$ cat src/rtl/uart_tx_arbiter.sv
// Round-robin sequencer that shares one UART transmitter among NUM_REQ byte producers.
// Optional packet lock is enabled by defining UART_ARB_LOCK_EN.
module uart_tx_arbiter #(
  parameter int unsigned NUM_REQ = 4,
  localparam int unsigned ID_W = $clog2(NUM_REQ)
) (
  input  logic                 clk,
  input  logic                 rst_n,
  input  logic [NUM_REQ-1:0]   req_valid,
  input  logic [8*NUM_REQ-1:0] req_byte,
  input  logic [NUM_REQ-1:0]   req_last,
  output logic [NUM_REQ-1:0]   req_ack,
  output logic                 tx_dv,
  output logic [7:0]           tx_byte,
  input  logic                 tx_done,
  input  logic                 tx_ready,
  output logic                 sent_valid,
  output logic [ID_W-1:0]      sent_id,
  output logic                 busy
);

  typedef enum logic [1:0] {StIdle, StLaunch, StWaitDone} state_e;

  state_e            state_q;
  logic [ID_W-1:0]   rr_ptr_q;
  logic [ID_W-1:0]   gnt_id_q;
  logic [NUM_REQ-1:0] cand;
  logic              found;
  logic [ID_W-1:0]   winner;
  logic [ID_W-1:0]   next_ptr;
  logic [7:0]        win_byte;
  logic              launch_ok;

`ifdef UART_ARB_LOCK_EN
  logic            lock_q;
  logic [ID_W-1:0] lock_id_q;

  // A locked packet owner is the only candidate until its last byte is accepted.
  always_comb begin
    cand = req_valid;
    if (lock_q) begin
      cand            = '0;
      cand[lock_id_q] = req_valid[lock_id_q];
    end
  end
`else
  logic unused_last;
  assign unused_last = ^req_last;

  always_comb cand = req_valid;
`endif

  // First candidate at or above rr_ptr_q, wrapping at NUM_REQ-1.
  always_comb begin
    int unsigned idx;
    found  = 1'b0;
    winner = rr_ptr_q;
    idx    = 0;
    for (int unsigned k = 0; k < NUM_REQ; k++) begin
      idx = (32'(rr_ptr_q) + k) % NUM_REQ;
      if (!found && cand[ID_W'(idx)]) begin
        found  = 1'b1;
        winner = ID_W'(idx);
      end
    end
  end

  always_comb begin
    next_ptr  = (winner == ID_W'(NUM_REQ - 1)) ? '0 : winner + 1'b1;
    win_byte  = req_byte[{winner, 3'b000} +: 8];
    launch_ok = tx_ready && !tx_done && found;
  end

  always_ff @(posedge clk) begin
    if (!rst_n) begin
      state_q    <= StIdle;
      rr_ptr_q   <= '0;
      gnt_id_q   <= '0;
      req_ack    <= '0;
      tx_dv      <= 1'b0;
      tx_byte    <= 8'h00;
      sent_valid <= 1'b0;
      sent_id    <= '0;
      busy       <= 1'b0;
`ifdef UART_ARB_LOCK_EN
      lock_q     <= 1'b0;
      lock_id_q  <= '0;
`endif
    end else begin
      req_ack    <= '0;
      tx_dv      <= 1'b0;
      sent_valid <= 1'b0;
      case (state_q)
        StIdle: begin
          if (launch_ok) begin
            tx_byte  <= win_byte;
            gnt_id_q <= winner;
            req_ack  <= NUM_REQ'(1) << winner;
            tx_dv    <= 1'b1;
            busy     <= 1'b1;
            state_q  <= StLaunch;
`ifdef UART_ARB_LOCK_EN
            // Pointer moves only on the first grant of a packet.
            if (!lock_q) rr_ptr_q <= next_ptr;
            lock_q    <= !req_last[winner];
            lock_id_q <= winner;
`else
            rr_ptr_q <= next_ptr;
`endif
          end
        end
        StLaunch: begin
          state_q <= StWaitDone;
        end
        StWaitDone: begin
          if (tx_done) begin
            sent_valid <= 1'b1;
            sent_id    <= gnt_id_q;
            busy       <= 1'b0;
            state_q    <= StIdle;
          end
        end
        default: begin
          busy    <= 1'b0;
          state_q <= StIdle;
        end
      endcase
    end
  end

endmodule

$ cat config.mk
export PLATFORM = asap7
export DESIGN_NAME = uart_tx_arbiter
export DESIGN_NICKNAME = d
export VERILOG_FILES = /design/src/rtl/uart_tx_arbiter.sv
export SDC_FILE = /design/constraint.sdc
export NUM_CORES = 1
export LEC_CHECK = 0
export BUFFER_PORTS_ARGS = -buffer_cell BUFx2_ASAP7_75t_R
export CAP_MARGIN = 25
export CELL_PAD_IN_SITES_DETAIL_PLACEMENT = 2
export CELL_PAD_IN_SITES_GLOBAL_PLACEMENT = 2
export CORE_MARGIN = 1
export CORE_UTILIZATION = 26
export CORNER = TC
export DETAILED_ROUTE_END_ITERATION = 8
export GPL_ROUTABILITY_DRIVEN = 0
export MAX_ROUTING_LAYER = M5
export PLACE_DENSITY = 0.8
export SLEW_MARGIN = 20
export SYNTH_ARGS = -nofsm -noshare
export SYNTH_HDL_FRONTEND = slang
export SYNTH_SLANG_ARGS = --single-unit
$ cat constraint.sdc
# times in ps, capacitances in fF
create_clock -name clk -period 245 [get_ports clk]
set_input_delay 12.25 -clock clk [delete_from_list [all_inputs] [get_ports clk]]
set_output_delay 12.25 -clock clk [all_outputs]
set_load 2 [all_outputs]
==> results of run 1 <==
-- synth_stat cells (2+ instances only) --
library cell / instances / area, um^2
NAND2x1: 6 / 0.525
OR2x2: 2 / 0.175
AND2x2: 22 / 1.92
OA21x2: 2 / 0.204
AO21x1: 20 / 1.75
AOI21x1: 3 / 0.350
AO221x1: 10 / 1.46
OR3x1: 3 / 0.262
OA211x2: 5 / 0.583
DFFHQNx1: 23 / 6.71
BUFx2: 4 / 0.292
AND3x1: 15 / 1.31
INVx1: 26 / 1.14
-- metal layers --
metal	wire, um	vias up	GRT usage [%]
M6	0	0	-
M7	0	-	-
M2	234	893	14.3
M1	-	698	-
M3	238	73	11.8
M4	22	33	1.03
M5	38	0	3.31
-- area by class of cell --
| class | count | area [um^2] |
|---|---|---|
| clock buffer | 4 | 0.656 |
| fill | 439 | 39.7 |
| inverter | 27 | 1.22 |
| multi-input combinational | 100 | 10.8 |
| sequential | 23 | 6.71 |
| tap | 60 | 1.75 |
| timing repair buffer | 84 | 6.47 |
-- through the flow --
| step | hold slack [ps] | TNS [ps] | std cells | setup slack, ps |
|---|---|---|---|---|
| floorplan | 41.7 | -1.60 | 152 | -1.60 |
| global placement | 43.9 | -158 | 269 | -19.2 |
| detailed placement | 43.4 | -207 | 269 | -25.6 |
| CTS | 0.0675 | -39.7 | 297 | -6.12 |
| global route | 0.331 | -120 | 298 | -14.5 |
| finish | 0.359 | -36.0 | 298 | -5.34 |
-- cells in the final DEF, fill, tap and decap left out, types with 3 or more instances in the layout --
cell type   n
AND2x2     21
AND3x1     14
AO21x1     19
AO221x1    10
AOI21x1     3
BUFx2      71
BUFx3      14
DFFHQNx1   23
INVx1      25
NAND2x1     5
OA211x2     5
OA31x2      3
OR3x1       3
-- cell families (layout without fill, tap and decap cells) --
group / Yosys count / after routing / share of synthesized area, %
flip-flops: 23 / 23 / 36.6
AND/OR/NAND/NOR: 54 / 54 / 27.7
buffers and inverters: 32 / 115 / 8.67
AO/OA/AOI/OAI: 42 / 45 / 26.2
XOR/XNOR: 1 / 1 / 0.875
-- what timing repair did --
action / in CTS / in global routing
endpoints found under the hold margin: 12 / 0
pin swaps: 6 / 9
resized for setup: 3 / 1
cloned: 3 / 0
hold buffers: 12 / 0
setup endpoints to repair: 9 / 15
setup buffers: 9 / 1
-- worst reg2reg max path, stage by stage (launching register included) --
cell      delay [ps]
DFFHQNx1          73
BUFx3             30
OR3x1             37
AO31x2            33
AND2x2            28
AO21x1            22
AO221x1           28
-- registers in the layout, summed over array words and instances (netlist names) --
name / cells
tx_byte: 8
req_ack: 4
gnt_id_q: 2
rr_ptr_q: 2
sent_id: 2
state_q: 2
busy: 1
sent_valid: 1
tx_dv: 1
-- power groups by stage --
stage / sequential [W] / clock [W] / combinational, W
finish: 0.000122 / 0.0000919 / 0.0000933
global route: 0.000122 / 0.0000959 / 0.0000984
CTS: 0.000122 / 0.0000927 / 0.0000935
detailed placement: 0.000127 / 0 / 0.0000766
global placement: 0.000127 / 0 / 0.0000761
floorplan: 0.000127 / 0 / 0.0000529
-- worst min-delay path by stage --
stage                  to  slack, ps
3_3_place_gp   state_q[0]         44
4_1_cts        tx_byte[2]       0.07
3_5_place_dp   state_q[0]         43
5_1_grt        tx_byte[7]        0.3
6_report       tx_byte[7]        0.4
2_1_floorplan  tx_byte[0]         42
==> results.sh, run 1 <==
export IMPL_dr_pass1_iters=4
export IMPL_p_clk_share_pct=29.9
export IMPL_clk_pin_slew_ps=47
export IMPL_r2r_cells=6
export IMPL_cts_sinks=23
export IMPL_max_stage_delay_ps=73
export IMPL_ys_warn_count=1
export IMPL_p_sw_w=0.0000818
export IMPL_io_pins=61
export IMPL_switching_share_pct=26.6
export IMPL_worst_ep_required_time_ps=298
export IMPL_power_total_w=0.000307
export IMPL_yosysSeqAreaShare_pct=36.6
export IMPL_die_area_um2=108
export IMPL_critPathKind="register to register"
export IMPL_placed_area_um2=24.4
export IMPL_core_area_um2=67.4
export IMPL_cts_tree="built"
export IMPL_hold_viol=0
export IMPL_power_leakage_nw=24.8
export IMPL_drc=0
export IMPL_arrival_ps=303
export IMPL_grt_use_total_pct=8.12
export IMPL_vdd_ir_drop_max_mv=3.27
export IMPL_violations="setup timing"
export IMPL_worstPathMaxFanout=8
export IMPL_grt_pass1_vias=1796
export IMPL_initial_core_util_pct=27.2
export IMPL_nNetsFinal=283
export IMPL_critPathCapture="tx_byte[5]"
export IMPL_place_port_buffers=56
export IMPL_synth_area_um2=18.3
export IMPL_final_setup_skew_ps=6.22
export IMPL_diodes=0
export IMPL_grt_first_pass_wirelength_um=860
export IMPL_final_util_pct=41.1
export IMPL_synthesis_nets=196
export IMPL_maxCapViolations=0
export IMPL_synthFlopType="DFFHQNx1"
export IMPL_holdPathStages=3
export IMPL_grt_setup_unrepaired="yes"
export IMPL_fmax_ghz=3.99
export IMPL_final_setup_viol_count=8
export IMPL_r2r_setup_slack_ps=-5
export IMPL_wirelength_um=534
export IMPL_report_final_slew_viol_count=0
export IMPL_reg2reg_to="tx_byte[5]"
export IMPL_r2r_start="rr_ptr_q[1]"
export IMPL_fin_ws_ps=-5.34
export IMPL_routedWlPerCell_um=1.79
export IMPL_overflow=0
export IMPL_fin_crit_ps=250
export IMPL_end_kind="register"
export IMPL_via_per_inst=5.69
export IMPL_combPwrFrac_pct=30.4
export IMPL_ant_nets=0
export IMPL_ys_ff_latch=23
export IMPL_rows=30
export IMPL_cts_made_buffers=3
export IMPL_critPathLaunchType="register"
export IMPL_internal_power_w=0.000225
export IMPL_syn_inst=152
export IMPL_path_delay_family="compound AO/OA/AOI/OAI gates"
export IMPL_first_iter_violations=35
export IMPL_cts_max_level=1
export IMPL_worstMarginPinSlew_ps=86.8
export IMPL_worstHoldStart="req_byte[23]"
export IMPL_syn_avg_cell_area_um2=0.121
export IMPL_num_vias=1697
export IMPL_die_width_um=10.4
export IMPL_synth_async_reset_ratio_pct=0
export IMPL_drive_above_1_share_pct=55.9
export IMPL_area_growth_pct=50.9
export IMPL_power_density_mw_per_mm2=11100
export IMPL_clk_latency_ps=52
export IMPL_clockBufferDepth=2
export IMPL_status="finished with violations"
export IMPL_fp_dieH_um=10.4
export IMPL_finalInstanceArea_um2=27.7
export IMPL_holdCritPathClass="input pin to register"
export IMPL_max_slew_margin_pct=72.9
export IMPL_worstSetupStartpoint="rr_ptr_q[1]"
export IMPL_crit_buf_inv=1
export IMPL_grt_max_degree=19
export IMPL_crit_cells=6
export IMPL_post_route_period_util_pct=102
export IMPL_hpwlAfterDp_um=363
export IMPL_path_cells="BUFx3 > OR3x1 > AO31x2 > AND2x2 > AO21x1 > AO221x1"
export IMPL_crit_slowest_cell="DFFHQNx1"
export IMPL_clockRootBuffer="BUFx2"
export IMPL_ys_types=24
export IMPL_power_frac_seq_pct=39.7
Power figures use the tool's default switching activity.
==> run 2: changes to the inputs <==
Settings changed: RECOVER_POWER set to 50, TNS_END_PERCENT set to 1.
==> results.sh, run 2 (same netlist as run 1, synthesis figures left out) <==
export IMPL_hpwlAfterDp_um=363
export IMPL_wirelength_um=540
export IMPL_critPathLaunchType="register"
export IMPL_post_route_period_util_pct=103
export IMPL_p_sw_w=0.0000810
export IMPL_max_stage_delay_ps=73
export IMPL_r2r_cells=6
export IMPL_max_flop_register="tx_byte"
export IMPL_dr_pass1_iters=3
export IMPL_reg2reg_to="tx_byte[5]"
export IMPL_largestRegisters="tx_byte x8, req_ack x4"
export IMPL_report_final_slew_viol_count=0
export IMPL_die_width_um=10.4
export IMPL_io_pins=61
export IMPL_max_slew_margin_pct=72.6
export IMPL_final_util_pct=40.6
export IMPL_worstHoldStart="req_byte[23]"
export IMPL_violations="setup timing"
export IMPL_final_setup_skew_ps=6.43
export IMPL_holdPathStages=3
export IMPL_grt_use_total_pct=8.10
export IMPL_ant_nets=0
export IMPL_vdd_ir_drop_max_mv=3.21
export IMPL_critPathKind="register to register"
export IMPL_drc=0
export IMPL_worst_ep_required_time_ps=297
export IMPL_path_cells="BUFx3 > OR3x1 > AO31x2 > AND2x2 > AO21x1 > AO221x1"
export IMPL_overflow=0
export IMPL_final_cell_mix="72 x BUFx2, 25 x INVx1, 23 x DFFHQNx1"
export IMPL_end_kind="register"
export IMPL_internal_power_w=0.000223
export IMPL_cts_sinks=23
export IMPL_clockRootBuffer="BUFx2"
export IMPL_first_iter_violations=45
export IMPL_combPwrFrac_pct=29.7
export IMPL_final_setup_viol_count=8
export IMPL_maxCapViolations=0
export IMPL_power_frac_seq_pct=40.1
export IMPL_via_per_inst=5.67
export IMPL_status="finished with violations"
export IMPL_nNetsFinal=281
export IMPL_routedWlPerCell_um=1.82
export IMPL_final_common_cell="BUFx2"
export IMPL_drive_above_1_share_pct=55.1
export IMPL_diodes=0
export IMPL_fin_crit_ps=252
export IMPL_grt_max_degree=19
export IMPL_p_clk_share_pct=30.2
export IMPL_largest_reg_flops=8
export IMPL_power_density_mw_per_mm2=11100
export IMPL_holdCritPathClass="input pin to register"
export IMPL_worstPathMaxFanout=8
export IMPL_num_vias=1678
export IMPL_tns_ps=-44.1
export IMPL_rows=30
export IMPL_clk_pin_slew_ps=47
export IMPL_initial_core_util_pct=27.2
export IMPL_r2r_setup_slack_ps=-7
export IMPL_grt_pass1_vias=1795
export IMPL_cts_made_buffers=3
export IMPL_worstMarginPinSlew_ps=87.8
export IMPL_switching_share_pct=26.7
export IMPL_r2r_start="rr_ptr_q[1]"
export IMPL_clk_latency_ps=52
export IMPL_area_growth_pct=49.2
export IMPL_cts_max_level=1
export IMPL_crit_slowest_cell="DFFHQNx1"
export IMPL_hold_path_end="tx_byte[7]"
export IMPL_cts_tree="built"
export IMPL_hold_viol=0
export IMPL_clockBufferDepth=2
export IMPL_fmax_ghz=3.97
export IMPL_die_area_um2=108
export IMPL_arrival_ps=304
export IMPL_grt_first_pass_wirelength_um=859
export IMPL_fin_ws_ps=-6.78
export IMPL_place_port_buffers=56
export IMPL_fp_dieH_um=10.4
export IMPL_core_area_um2=67.4
export IMPL_power_leakage_nw=24.2
export IMPL_grt_setup_unrepaired="yes"
==> run 2: worst max-delay path by stage <==
stage                            from          end  slack, ps
after global placement    rr_ptr_q[1]   tx_byte[5]        -19
after floorplan           rr_ptr_q[1]  rr_ptr_q[1]         -2
final                     rr_ptr_q[1]   tx_byte[5]         -7
after detailed placement  rr_ptr_q[1]   tx_byte[0]        -26
after CTS                 rr_ptr_q[1]   tx_byte[3]         -6
after global routing      rr_ptr_q[1]   tx_byte[4]        -15
==> run 2: critical path, delay by kind of cell (launching register included) <==
family	cells	cell delay (ps)
flip-flops	1	73
buffers and inverters	1	30
AND/OR/NAND/NOR	2	64
AO/OA/AOI/OAI	3	82
==> run 2: metrics by stage <==
step / area [um^2] / instances / total power [W] / hold slack [ps] / setup WS (ps)
after floorplan: 18.4 / 152 / 0.000180 / 41.7 / -1.60
after global placement: 24.4 / 269 / 0.000203 / 43.9 / -19.2
after detailed placement: 24.4 / 269 / 0.000204 / 43.4 / -25.6
after CTS: 27.3 / 295 / 0.000306 / 0.0675 / -6.12
after global routing: 27.3 / 296 / 0.000313 / 0.331 / -15.4
final: 27.3 / 296 / 0.000304 / 0.730 / -6.78
==> run 2: repair_timing <==
| action | in CTS | in global routing |
|---|---|---|
| setup buffers | 7 | 0 |
| gates resized for setup | 3 | 0 |
| hold endpoints to repair | 12 | 1 |
| pin swaps | 5 | 8 |
| cloned | 3 | 0 |
| hold buffers | 12 | 1 |
| endpoints found under the setup margin | 9 | 15 |
==> run 2: routing by layer <==
layer,wire [um],global-route usage (%),share of wire (%)
M7,0,-,0
M6,0,-,0
M5,39,3.34,7.2
M4,23,1.03,4.3
M3,246,12.0,46
M2,232,14.0,43
==> run 2: power groups by stage <==
| stage | registers (W) | logic (W) | clock network (W) |
|---|---|---|---|
| 3_5_place_dp | 0.000127 | 0.0000766 | 0 |
| 6_report | 0.000122 | 0.0000903 | 0.0000917 |
| 4_1_cts | 0.000122 | 0.0000911 | 0.0000927 |
| 5_1_grt | 0.000122 | 0.0000952 | 0.0000959 |
| 2_1_floorplan | 0.000127 | 0.0000529 | 0 |
| 3_3_place_gp | 0.000127 | 0.0000761 | 0 |
==> run 2: final cells by class <==
class,count,area [um^2]
timing repair buffer,82,6.23
multi-input combinational,100,10.8
fill,434,40.0
tap,60,1.75
inverter,27,1.22
clock buffer,4,0.656
sequential,23,6.71
==> run 3: changes to the inputs <==
Settings changed: TNS_END_PERCENT 1 to 100.
==> results.sh, run 3 (same netlist as run 1, synthesis figures left out) <==
export IMPL_worstSetupStartpoint="rr_ptr_q[1]"
export IMPL_nNetsFinal=283
export IMPL_cts_tree="built"
export IMPL_initial_core_util_pct=27.2
export IMPL_drc=0
export IMPL_fmax_ghz=3.99
export IMPL_diodes=0
export IMPL_vdd_ir_drop_max_mv=3.26
export IMPL_post_route_period_util_pct=102
export IMPL_num_vias=1707
export IMPL_die_width_um=10.4
export IMPL_area_growth_pct=50.6
export IMPL_maxCapViolations=0
export IMPL_clk_latency_ps=53
export IMPL_hold_viol=0
export IMPL_core_area_um2=67.4
export IMPL_power_frac_seq_pct=39.7
export IMPL_status="finished with violations"
export IMPL_p_sw_w=0.0000820
export IMPL_hpwlAfterDp_um=363
export IMPL_final_common_cell="BUFx2"
export IMPL_cts_made_buffers=3
export IMPL_worstPathMaxFanout=8
export IMPL_worstHoldStart="req_byte[23]"
export IMPL_grt_setup_unrepaired="yes"
export IMPL_combPwrFrac_pct=30.3
export IMPL_power_leakage_nw=24.7
export IMPL_finalInstanceArea_um2=27.6
export IMPL_end_kind="register"
export IMPL_cts_max_level=1
export IMPL_grt_use_total_pct=8.12
export IMPL_largest_reg_flops=8
export IMPL_clk_pin_slew_ps=48
export IMPL_largestRegisters="tx_byte x8, req_ack x4"
export IMPL_dr_pass1_iters=4
export IMPL_via_per_inst=5.73
export IMPL_wirelength_um=533
export IMPL_power_density_mw_per_mm2=11100
export IMPL_fp_dieH_um=10.4
export IMPL_drive_above_1_share_pct=55.9
export IMPL_io_pins=61
export IMPL_placed_area_um2=24.4
export IMPL_violations="setup timing"
export IMPL_grt_max_degree=19
export IMPL_arrival_ps=303
export IMPL_place_inst=269
export IMPL_cts_sinks=23
export IMPL_worst_ep_required_time_ps=297
export IMPL_final_setup_skew_ps=6.73
export IMPL_rows=30
export IMPL_final_setup_viol_count=8
export IMPL_max_flop_register="tx_byte"
export IMPL_r2r_setup_slack_ps=-6
export IMPL_critPathLaunchType="register"
export IMPL_grt_pass1_vias=1796
export IMPL_highest_layer="M5"
export IMPL_fillers=439
export IMPL_p_clk_share_pct=30.0
export IMPL_final_cell_mix="71 x BUFx2, 25 x INVx1, 23 x DFFHQNx1"
export IMPL_clockRootBuffer="BUFx2"
export IMPL_holdCritPathClass="input pin to register"
export IMPL_fin_ws_ps=-5.92
export IMPL_die_area_um2=108
export IMPL_ant_nets=0
export IMPL_wl_m2_um=233
export IMPL_grt_first_pass_wirelength_um=860
export IMPL_instances_no_fill=298
export IMPL_place_port_buffers=56
export IMPL_max_slew_margin_pct=73.2
export IMPL_first_iter_violations=35
export IMPL_wl_m3_um=237
export IMPL_routed_wl_m4_um=23
export IMPL_switching_share_pct=26.7
export IMPL_critPathKind="register to register"
export IMPL_r2r_start="rr_ptr_q[1]"
export IMPL_clockBufferDepth=2
export IMPL_fin_crit_ps=251
export IMPL_overflow=0
export IMPL_routedWlPerCell_um=1.79
export IMPL_worstMarginPinSlew_ps=85.8
export IMPL_report_final_slew_viol_count=0
export IMPL_internal_power_w=0.000225
==> run 3: cell types whose count changed in the layout (fill, tap and decap cells not counted), sizes merged <==
cell  delta
BUF      +2
==> run 3: worst paths after layout <==
check	end	cells after the start
setup / recovery	tx_byte[5]	6
hold / removal	tx_byte[7]	3
setup reg to reg	tx_byte[5]	6
hold reg to reg	gnt_id_q[0]	2
==> run 3: power groups by stage <==
stage | clock [W] | combinational [W] | sequential (W)
6_report | 0.0000922 | 0.0000930 | 0.000122
5_1_grt | 0.0000959 | 0.0000982 | 0.000122
4_1_cts | 0.0000927 | 0.0000935 | 0.000122
3_5_place_dp | 0 | 0.0000766 | 0.000127
3_3_place_gp | 0 | 0.0000761 | 0.000127
2_1_floorplan | 0 | 0.0000529 | 0.000127
==> run 3: worst max-delay path, cell delays in order (launching register included) <==
cell and delay, ps:
DFFHQNx1 73, BUFx3 30, OR3x1 37, AO31x2 33, AND2x2 26, AO21x1 22, AO221x1 28
==> run 3: routing by layer <==
metal	up-vias	GRT usage [%]
M1	698	-
M2	901	14.3
M3	75	11.8
M4	33	1.03
M5	0	3.31
M6	0	-
M7	-	-
==> run 3: timing repair <==
item	4_1_cts	5_1_grt
cloned	3	0
gates resized for setup	3	1
setup endpoints to repair	9	15
pin swaps	6	9
hold buffers	12	0
setup buffers	9	1
endpoints found under the hold margin	12	0
==> run 3: area by class of cell <==
cell class	instances	area (um^2)	area share, %
Sequential cell	23	6.71	24.3
Inverter	27	1.22	4.44
Multi-Input combinational cell	100	10.8	39.1
Timing Repair Buffer	84	6.47	23.5
Tap cell	60	1.75	6.34
Clock buffer	4	0.656	2.38
==> run 3: stage by stage <==
stage	hold WS, ps	utilization [%]	setup TNS, ps	power, W	worst slack [ps]
finish	0.530	41.0	-40.1	0.000307	-5.92
global route	0.331	41.0	-120	0.000316	-14.5
CTS	0.0675	40.9	-39.7	0.000308	-6.12
detailed placement	43.4	36.2	-207	0.000204	-25.6
global placement	43.9	36.2	-158	0.000203	-19.2
floorplan	41.7	-	-1.60	0.000180	-1.60
